File: config.mk
export PLATFORM = ihp-sg13g2
export DESIGN_NAME = ppi_bus_sequencer
export DESIGN_NICKNAME = d
export VERILOG_FILES = /design/src/rtl/ppi_bus_sequencer.sv
export SDC_FILE = /design/constraint.sdc
export NUM_CORES = 1
export LEC_CHECK = 0
export BUFFER_PORTS_ARGS = -buffer_cell sg13g2_buf_2
export CAP_MARGIN = 20
export CORE_MARGIN = 20
export CORE_UTILIZATION = 38
export CTS_BUF_LIST = sg13g2_buf_4 sg13g2_buf_8 sg13g2_buf_16
export CTS_CLUSTER_SIZE = 4
export DETAILED_ROUTE_END_ITERATION = 7
export SLEW_MARGIN = 10
export SYNTH_ARGS = -nofsm -noshare
export SYNTH_HDL_FRONTEND = slang
export SYNTH_SLANG_ARGS = --single-unit
File: constraint.sdc
create_clock -name clk -period 2.05 [get_ports clk]
set_clock_uncertainty 0.05 [all_clocks]
set_input_delay 0.615 -clock clk [delete_from_list [all_inputs] [get_ports clk]]
set_output_delay 0.615 -clock clk [all_outputs]
set_load 0.05 [all_outputs]
File: src/rtl/ppi_bus_sequencer.sv
// Host-to-PPI bus-cycle sequencer: pulses the PPI reset, writes a power-up control
// word, then turns single-cycle host requests into CS/A/RD/WR strobe sequences.
module ppi_bus_sequencer #(
  parameter int         SETUP_CYC  = 2,
  parameter int         STROBE_CYC = 3,
  parameter int         HOLD_CYC   = 1,
  parameter int         PRST_CYC   = 4,
  parameter logic [7:0] INIT_CW    = 8'h9B,
  parameter int         CNT_W      = 4
) (
  input  logic       clk,
  input  logic       reset,
  input  logic       req_valid,
  output logic       req_ready,
  input  logic       req_we,
  input  logic [1:0] req_addr,
  input  logic [7:0] req_wdata,
  output logic       rsp_valid,
  output logic [7:0] rsp_rdata,
  output logic       rsp_err,
  output logic       init_done,
  output logic       ppi_reset,
  output logic       ppi_cs_n,
  output logic       ppi_rd_n,
  output logic       ppi_wr_n,
  output logic [1:0] ppi_a,
  output logic [7:0] ppi_d_out,
  output logic       ppi_d_oe,
  input  logic [7:0] ppi_d_in
);

  typedef enum logic [2:0] {PRST, IDLE, SETUP, STROBE, HOLD, DONE} state_t;

  localparam logic [CNT_W-1:0] PRST_END  = CNT_W'(PRST_CYC);
  localparam logic [CNT_W-1:0] SETUP_LD  = CNT_W'(SETUP_CYC - 1);
  localparam logic [CNT_W-1:0] STROBE_LD = CNT_W'(STROBE_CYC - 1);
  localparam logic [CNT_W-1:0] HOLD_LD   = CNT_W'(HOLD_CYC - 1);
  localparam logic [CNT_W-1:0] CNT_ONE   = CNT_W'(1);

  state_t           state;
  logic [CNT_W-1:0] cnt;
  logic             we_q;
  logic             init_q;
  logic [7:0]       cap_q;

  // ppi_a / ppi_d_out double as the latched request address and write data.
  always_ff @(posedge clk or negedge reset) begin
    if (!reset) begin
      state     <= PRST;
      cnt       <= '0;
      we_q      <= 1'b0;
      init_q    <= 1'b0;
      cap_q     <= 8'h00;
      req_ready <= 1'b0;
      rsp_valid <= 1'b0;
      rsp_rdata <= 8'h00;
      rsp_err   <= 1'b0;
      init_done <= 1'b0;
      ppi_reset <= 1'b1;
      ppi_cs_n  <= 1'b1;
      ppi_rd_n  <= 1'b1;
      ppi_wr_n  <= 1'b1;
      ppi_a     <= 2'd0;
      ppi_d_out <= 8'h00;
      ppi_d_oe  <= 1'b0;
    end else begin
      case (state)
        PRST: begin
          // Counts up from the cleared value so the pulse spans PRST_CYC full cycles.
          if (cnt == PRST_END) begin
            ppi_reset <= 1'b0;
            we_q      <= 1'b1;
            init_q    <= 1'b1;
            ppi_cs_n  <= 1'b0;
            ppi_a     <= 2'd3;
            ppi_d_out <= INIT_CW;
            ppi_d_oe  <= 1'b1;
            cnt       <= SETUP_LD;
            state     <= SETUP;
          end else begin
            cnt <= cnt + CNT_ONE;
          end
        end
        IDLE: begin
          if (req_valid && req_ready) begin
            req_ready <= 1'b0;
            we_q      <= req_we;
            init_q    <= 1'b0;
            if (!req_we && req_addr == 2'd3) begin
              // Control register is write-only: answer without touching the bus.
              rsp_valid <= 1'b1;
              rsp_err   <= 1'b1;
              rsp_rdata <= 8'hFF;
              state     <= DONE;
            end else begin
              ppi_cs_n <= 1'b0;
              ppi_a    <= req_addr;
              ppi_d_oe <= req_we;
              if (req_we) ppi_d_out <= req_wdata;
              cnt      <= SETUP_LD;
              state    <= SETUP;
            end
          end
        end
        SETUP: begin
          if (cnt == '0) begin
            ppi_rd_n <= we_q;
            ppi_wr_n <= !we_q;
            cnt      <= STROBE_LD;
            state    <= STROBE;
          end else begin
            cnt <= cnt - CNT_ONE;
          end
        end
        STROBE: begin
          if (cnt == '0) begin
            ppi_rd_n <= 1'b1;
            ppi_wr_n <= 1'b1;
            if (!we_q) cap_q <= ppi_d_in;
            cnt      <= HOLD_LD;
            state    <= HOLD;
          end else begin
            cnt <= cnt - CNT_ONE;
          end
        end
        HOLD: begin
          if (cnt == '0) begin
            ppi_cs_n <= 1'b1;
            ppi_d_oe <= 1'b0;
            state    <= DONE;
            if (!init_q) begin
              rsp_valid <= 1'b1;
              rsp_err   <= 1'b0;
              if (!we_q) rsp_rdata <= cap_q;
            end
          end else begin
            cnt <= cnt - CNT_ONE;
          end
        end
        DONE: begin
          rsp_valid <= 1'b0;
          init_done <= 1'b1;
          init_q    <= 1'b0;
          req_ready <= 1'b1;
          state     <= IDLE;
        end
        default: state <= PRST;
      endcase
    end
  end

endmodule

Word-level counts from Yosys, hierarchy flattened:

Cells that the tools add are included.

* $add $sub $neg: 2
* reduce and logical (&&, ||, !) cells: 28
* bitwise operators: 1
* muxes and demuxes: 56
* eq/ne operators: 18

Operators by type and width (count)
* 2-to-1 mux 8 bit: 9
* one-hot mux 8 bit (2 select lines): 2
* AND reduction 5 bit: 5
* 2-to-1 mux 4 bit: 6
* != test 2 bit (second input constant): 11
* one-hot mux 4 bit (5 select lines): 1
* 2-to-1 mux 1 bit: 18
* 2-to-1 mux 3 bit: 6
* one-hot mux 3 bit (6 select lines): 1
* one-hot mux 1 bit (3 select lines): 4
* AND reduction 3 bit: 4
* one-hot mux 1 bit (2 select lines): 5
* nonzero test 3 bit: 3
* AND reduction 4 bit: 2
* nonzero test 2 bit: 4
* == test 3 x 2 -> 1 bit (second input constant): 2
* == test 3 bit (second input constant): 2
* 2-to-1 mux 2 bit: 3
* AND reduction 6 bit: 1
* nonzero test 5 bit: 1
* adder 4 x 1 -> 4 bit (second input constant): 1
* == test 4 x 3 -> 1 bit (second input constant): 1
* logical NOT 4 bit: 1
* one-hot mux 2 bit (2 select lines): 1
* other kinds (8): 11

* input bits: 22
* flip-flop bits (word level): 44
* output and inout port bits: 27
* word-level logic and storage cells: 122

Longest topological paths before layout:

Gate-level depths: netlist (run 1).

* word-level depth: 5
* depth in mapped cells: 9
* gate-level depth less buffers: 5

Worst setup path after synthesis (run 1):

OpenSTA, ideal clock, no wires.

* kind: input -> register
* from: in req_we
* to: reg cnt[1]
* path buffers: 1
* required time: 1.862 ns
* stages on the path: 6
* setup slack: 0.568 ns
* data arrival time: 1.294 ns
* library setup time: 0.138 ns
* cells stage by stage: nand3b_1 buf_1 a21o_1 nand3_1 a21o_1 a221oi_1

* cells in the longest elaborated chain, start to end: 4

RTL lines
* from (decl): RTL line 15 `input logic req_we,`
* logical NOT 1 bit: RTL line 89 `if (!req_we && req_addr == 2'd3) begin`
* logical AND 1 bit: RTL line 89
* != test 2 bit (no source line)
* AND reduction 4 bit (no source line)
* to (signal assigned): RTL line 81 `cnt <= cnt + CNT_ONE;`
* to (signal assigned): RTL line 112 `cnt <= cnt - CNT_ONE;`
* to (signal assigned): RTL line 123 `cnt <= cnt - CNT_ONE;`
* to (decl): RTL line 41 `logic [CNT_W-1:0] cnt;`

No other way between the ends.
A chain may end at the register's enable or synchronous reset.

Worst setup path after layout (run 1):

* from: reg state[1]
* to: reg rsp_rdata[4]

* cells in the longest elaborated chain, start to end: 3
* elaborated cells between the ends (all ways): 10
* those cells by class: eq/ne (7); mux (1); reduce/logical (2)

RTL lines
* from (decl): RTL line 40 `state_t state;`
* from (signal assigned): RTL line 49 `state <= PRST;`
* from (signal assigned): RTL line 79 `state <= SETUP;`
* from (signal assigned): RTL line 94 `state <= DONE;`
* == test 3 bit or == test 3 x 1 -> 1 bit (tied branches): RTL line 67 `case (state)`
* != test 2 bit (no source line) or nonzero test 2 bit (tied branches)
* AND reduction 6 bit (no source line)
* to (signal assigned): RTL line 134 `if (!we_q) rsp_rdata <= cap_q;`
* to (decl): RTL line 19 `output logic [7:0] rsp_rdata,`

Parallel ways exist; a longest one is shown, timed or not.

==> flow_summary.yaml, run 1 <==
timing:
  slew_headroom: 0.759
  rsz0062_at_grt: "false"
  hold_viol: 0
  tns_ns: 0
  slew_violations: 0
  finalCritPeriodShare: 0.800
  worstMarginPinSlew_ns: 0.603
  clock.fmax_ghz: 0.610
  min_period_ns: 1.64
  setup_viol: 0
  drv_fanout: 0
global_route:
  use_metal4: 0
  grt.busiest_layer: "Metal2"
  gr-total-overflow: 0
  grt_max_degree: 9
  use_metal2: 0.131
  grt_pass1_wl_um: 12500
  grt_pass1_vias: 1962
  use_metal3: 0.0814
  antenna_found_initial: 0
  groute.usage.overall: 0.0516
drt:
  wire_per_inst_um: 25.0
  drc: 0
  wl_um: 7930
  drt_iter0_markers: 133
  via_count: 1943
  final_antenna_net_count: 0
  viasPerCell: 6.13
  drt-pass1-iter-count: 4
clocking:
  cts_buffer_depth: 2
  cts_made_buffers: 9
  postCtsSetupRepairBufs: 0
  cts_resized: 0
  ctsHoldBuffers: 0
  clock_latency_ns: 0.23
  htreeDepth: 3
  root_buffer: "buf_4"
  clkTransAtPathRegs_ns: 0.04
  cts_tree: "built"
  clock-sinks: 44
worst_setup_path:
  startpoint: "state[1]"
  slowest_delay_ns: 0.48
  crit_fanout: 8
  cp_slowest_cell: "o21ai_1"
  required_ns: 2.11
  r2r-start: "state[1]"
  critPathKind: "reg2reg"
  crit_chain: "buf_1, nor2_2, nand2_1, nor4_2, o21ai_1, mux2_1"
  end_kind: "register"
  start_kind: "register"
  arrival_ns: 1.70
yosys:
  synth.area.top_cells: "dfrbpq_1 51%, mux2_1 6.8%, a21oi_1 4.3%"
  syn_avg_cell_area_um2: 17.0
  ys_seq_elements: 44
  yosys_warnings: 1
  ys_top_cells_by_count: "44 x dfrbpq_1, 23 x inv_1, 21 x nand2_1"
  ys_types: 31
  ys.flop_type: "dfrbpq_1"
  yosys.cell_count.top_type: "dfrbpq_1"
  synth_top_cell_area_share: 0.508
  syn_inst: 249
  ys_seq_area_frac: 0.508
  yosysTopAreaCell: "dfrbpq_1"
  syn_area_mm2: 0.00424
  syn-num-nets: 271
finish:
  diodes: 0
  fin_util: 0.443
  final_nets: 337
  area_growth_pct: 12.1
  drive_gt1_frac: 0.208
floorplan:
  initial_core_util: 0.396
  rows: 27
  die_width_um: 146
  die_area_mm2: 0.0212
  tapCellCount: 0
  ios: 49
  die_h_um: 146
  core_mm2: 0.0107
pwr:
  irDropWorstVdd_mv: 6.29
  leakage_nw: 390
  power_density_mw_per_mm2: 699
place:
  gp_congestion: 0.497
  hpwl_um: 6220
  portBuffers: 48
job:
  maxCapViolCount: 0
outcome:
  status: "complete, no violations"
min_path:
  hp-class: "reg2reg"
  worstHoldStart: "ppi_reset"
layout by cell type (no fill, tap or decap), types with 4 or more instances in the layout:
cell,Yosys,routed
buf_2,3,49
dfrbpq_1,44,44
inv_1,23,27
buf_1,7,22
nand2_1,21,21
a21oi_1,20,20
nor2_1,19,19
o21ai_1,19,19
mux2_1,16,16
nand2b_1,10,10
a22oi_1,10,10
buf_4,2,9
nand3_1,8,8
nor3_1,7,7
and2_1,4,4
a21o_1,4,4
a221oi_1,4,4
kinds of logic (layout without fill, tap and decap cells):
family,Yosys count,in the layout,share of synthesized area
buf+inv,39,107,0.0872
mux,16,16,0.0684
simple gates,91,91,0.195
compound gates,57,57,0.135
xor+xnor,2,2,0.00684
flops,44,44,0.508
metal layers:
metal / part of all wire / wire length (um)
Metal2: 0.52 / 4130
Metal3: 0.45 / 3560
Metal4: 0.030 / 236
Metal5: 0 / 0
worst max-delay path: cells and delay by family (launching register included):
| family | cells | cell delay [ns] |
|---|---|---|
| simple gates | 3 | 0.29 |
| compound gates | 1 | 0.48 |
| buf+inv | 1 | 0.17 |
| mux | 1 | 0.27 |
| flops | 1 | 0.26 |
power breakdown:
group          switching (W)  internal [W]  total (W)
combinational       0.000815      0.000412    0.00123
sequential          0.000147       0.00159    0.00174
clock               0.000191      0.000167   0.000359
flip-flops by register name, indices dropped and copies added, names as in the netlist, 2 cells and up:
name       cells
ppi_a          2
cnt            4
ppi_d_out      8
rsp_rdata      8
state          3
cap_q          8
layout make-up:
type	count	area, um^2
fill	675	5970
sequential	44	2160
multi-input combinational	166	1720
timing repair buffer	71	604
clock buffer	9	131
inverter	23	125
clock inverter	4	21.8
worst paths after layout:
kind                                 to  slack, ns  cells past startpoint
hold / removal                ppi_reset       0.23                      2
max in group asynchronous  rsp_rdata[5]       0.89                      3
hold reg to reg               ppi_reset       0.23                      2
min in group asynchronous      ppi_wr_n       0.54                      1
setup / recovery           rsp_rdata[4]       0.41                      6
setup reg to reg           rsp_rdata[4]       0.41                      6
metrics by stage:
stage	total power [W]	instance area, um^2	std cells	hold slack, ns	setup WS [ns]
final	0.00332	4760	317	0.233	0.410
after global routing	0.00350	4760	317	0.252	0.294
after CTS	0.00335	4760	317	0.241	0.395
after detailed placement	0.00298	4600	304	0.228	0.231
after global placement	0.00296	4600	304	0.222	0.271
after floorplan	0.00271	4240	249	0.213	0.568
Note: power is estimated with default switching activity, not from simulation.
==> run 2, diff against run 1 <==
==> constraint.sdc (replaced) <==
create_clock -name clk -period 1.6 [get_ports clk]
set_clock_uncertainty 0.05 [all_clocks]
set_input_delay 0.48 -clock clk [delete_from_list [all_inputs] [get_ports clk]]
set_output_delay 0.48 -clock clk [all_outputs]
set_load 0.05 [all_outputs]
==> flow_summary.yaml, run 2 (synthesized netlist as in run 1, its figures left out) <==
outcome:
  status: "complete, no violations"
timing:
  worstMarginPinSlew_ns: 0.265
  clock.fmax_ghz: 0.714
  drv_fanout: 0
  hold_viol: 0
  whs_ns: 0.230
  slew_violations: 0
  tns_ns: 0
  min_period_ns: 1.40
  slew_headroom: 0.894
  setup_viol: 0
  rsz0062_at_grt: "false"
  finalCritPeriodShare: 0.875
global_route:
  grt_max_degree: 9
  grt_pass1_vias: 1948
  gr-total-overflow: 0
  antenna_found_initial: 0
  grt_pass1_wl_um: 12200
  groute.usage.overall: 0.0514
place:
  placed_area_mm2: 0.00466
  gp_congestion: 0.492
  hpwl_um: 6250
  portBuffers: 48
  dp.cells: 308
finish:
  diodes: 0
  drive_gt1_frac: 0.218
  multi_input_area_mm2: 0.00172
  stdcell_area_mm2: 0.00482
  fillers: 653
  final_nets: 341
  final_cell_mix: "50 x buf_2, 44 x dfrbpq_1, 27 x inv_1"
  final_common_cell: "buf_2"
  area_growth_pct: 13.5
  instances_no_fill: 321
  seqCellArea_mm2: 0.00216
  reg.largest.list: "cap_q x8, ppi_d_out x8, rsp_rdata x8"
floorplan:
  die_h_um: 146
  initial_core_util: 0.396
  tapCellCount: 0
  ios: 49
  rows: 27
  core_mm2: 0.0107
  die_width_um: 146
  die_area_mm2: 0.0212
clocking:
  clock-sinks: 44
  cts_buffer_depth: 2
  clock_latency_ns: 0.23
  clkTransAtPathRegs_ns: 0.05
  ctsHoldBuffers: 0
  cts_tree: "built"
  postCtsSetupRepairBufs: 0
  cts_resized: 0
  htreeDepth: 3
  cts_made_buffers: 9
  root_buffer: "buf_4"
min_path:
  hp-class: "reg2reg"
drt:
  wire_per_inst_um: 24.4
  drc: 0
  wl_metal4_um: 315
  via_count: 1936
  drt-pass1-iter-count: 4
  metal3WireLength_um: 3570
  final_antenna_net_count: 0
  drt_iter0_markers: 112
  wirelength_metal2_um: 3970
  wl_um: 7850
  viasPerCell: 6.03
pwr:
  irDropWorstVdd_mv: 6.35
  power_density_mw_per_mm2: 887
  leakage_nw: 391
worst_setup_path:
  crit_fanout: 8
  start_kind: "register"
  critPathKind: "reg2reg"
  arrival_ns: 1.46
  required_ns: 1.66
  end_kind: "register"
job:
  maxCapViolCount: 0
[run 2: cell count changes in the layout (fill, tap and decap cells not counted)]
cell	delta
buf_8	+1
buf_2	+1
buf_4	+2
[run 2: final cells by class]
class | instances | share of cell area
inverter | 23 | 0.0260
multi-input combinational | 166 | 0.357
sequential | 44 | 0.447
timing repair buffer | 75 | 0.138
clock inverter | 4 | 0.00452
clock buffer | 9 | 0.0271
[run 2: final timing paths]
path,startpoint,end,slack (ns),depth (start not counted)
setup reg to reg,cnt[2],ppi_d_out[1],0.20,7
hold reg to reg,ppi_reset,ppi_reset,0.23,2
min in group asynchronous,reset,cap_q[1],0.46,1
setup / recovery,cnt[2],ppi_d_out[1],0.20,7
max in group asynchronous,reset,rsp_rdata[2],0.72,3
hold / removal,ppi_reset,ppi_reset,0.23,2
[run 2: per-layer routing]
layer / vias up / part of all wire / GRT usage
Metal1: 1025 / - / -
Metal2: 863 / 0.51 / 0.129
Metal3: 48 / 0.45 / 0.0819
Metal4: 0 / 0.040 / 0
Metal5: - / 0 / 0
[run 2: report_power, final]
part	switching (W)	internal, W
Combinational	0.00103	0.000544
Clock	0.000246	0.000214
Sequential	0.000199	0.00204
Total	0.00147	0.00280
[run 2: worst max-delay path: stages, from the launching register on]
cell and delay (ns):
dfrbpq_1 0.29, buf_2 0.15, nor2b_1 0.19, a22oi_1 0.09, nand2b_1 0.16, buf_1 0.17, nor3_1 0.12, a21oi_1 0.05
[run 2: through the flow]
stage / util / worst slack, ns / total power [W]
floorplan: - / 0.253 / 0.00347
global placement: 0.435 / 0.0912 / 0.00383
detailed placement: 0.435 / 0.0548 / 0.00384
CTS: 0.449 / 0.192 / 0.00431
global route: 0.449 / 0.110 / 0.00450
finish: 0.449 / 0.200 / 0.00427
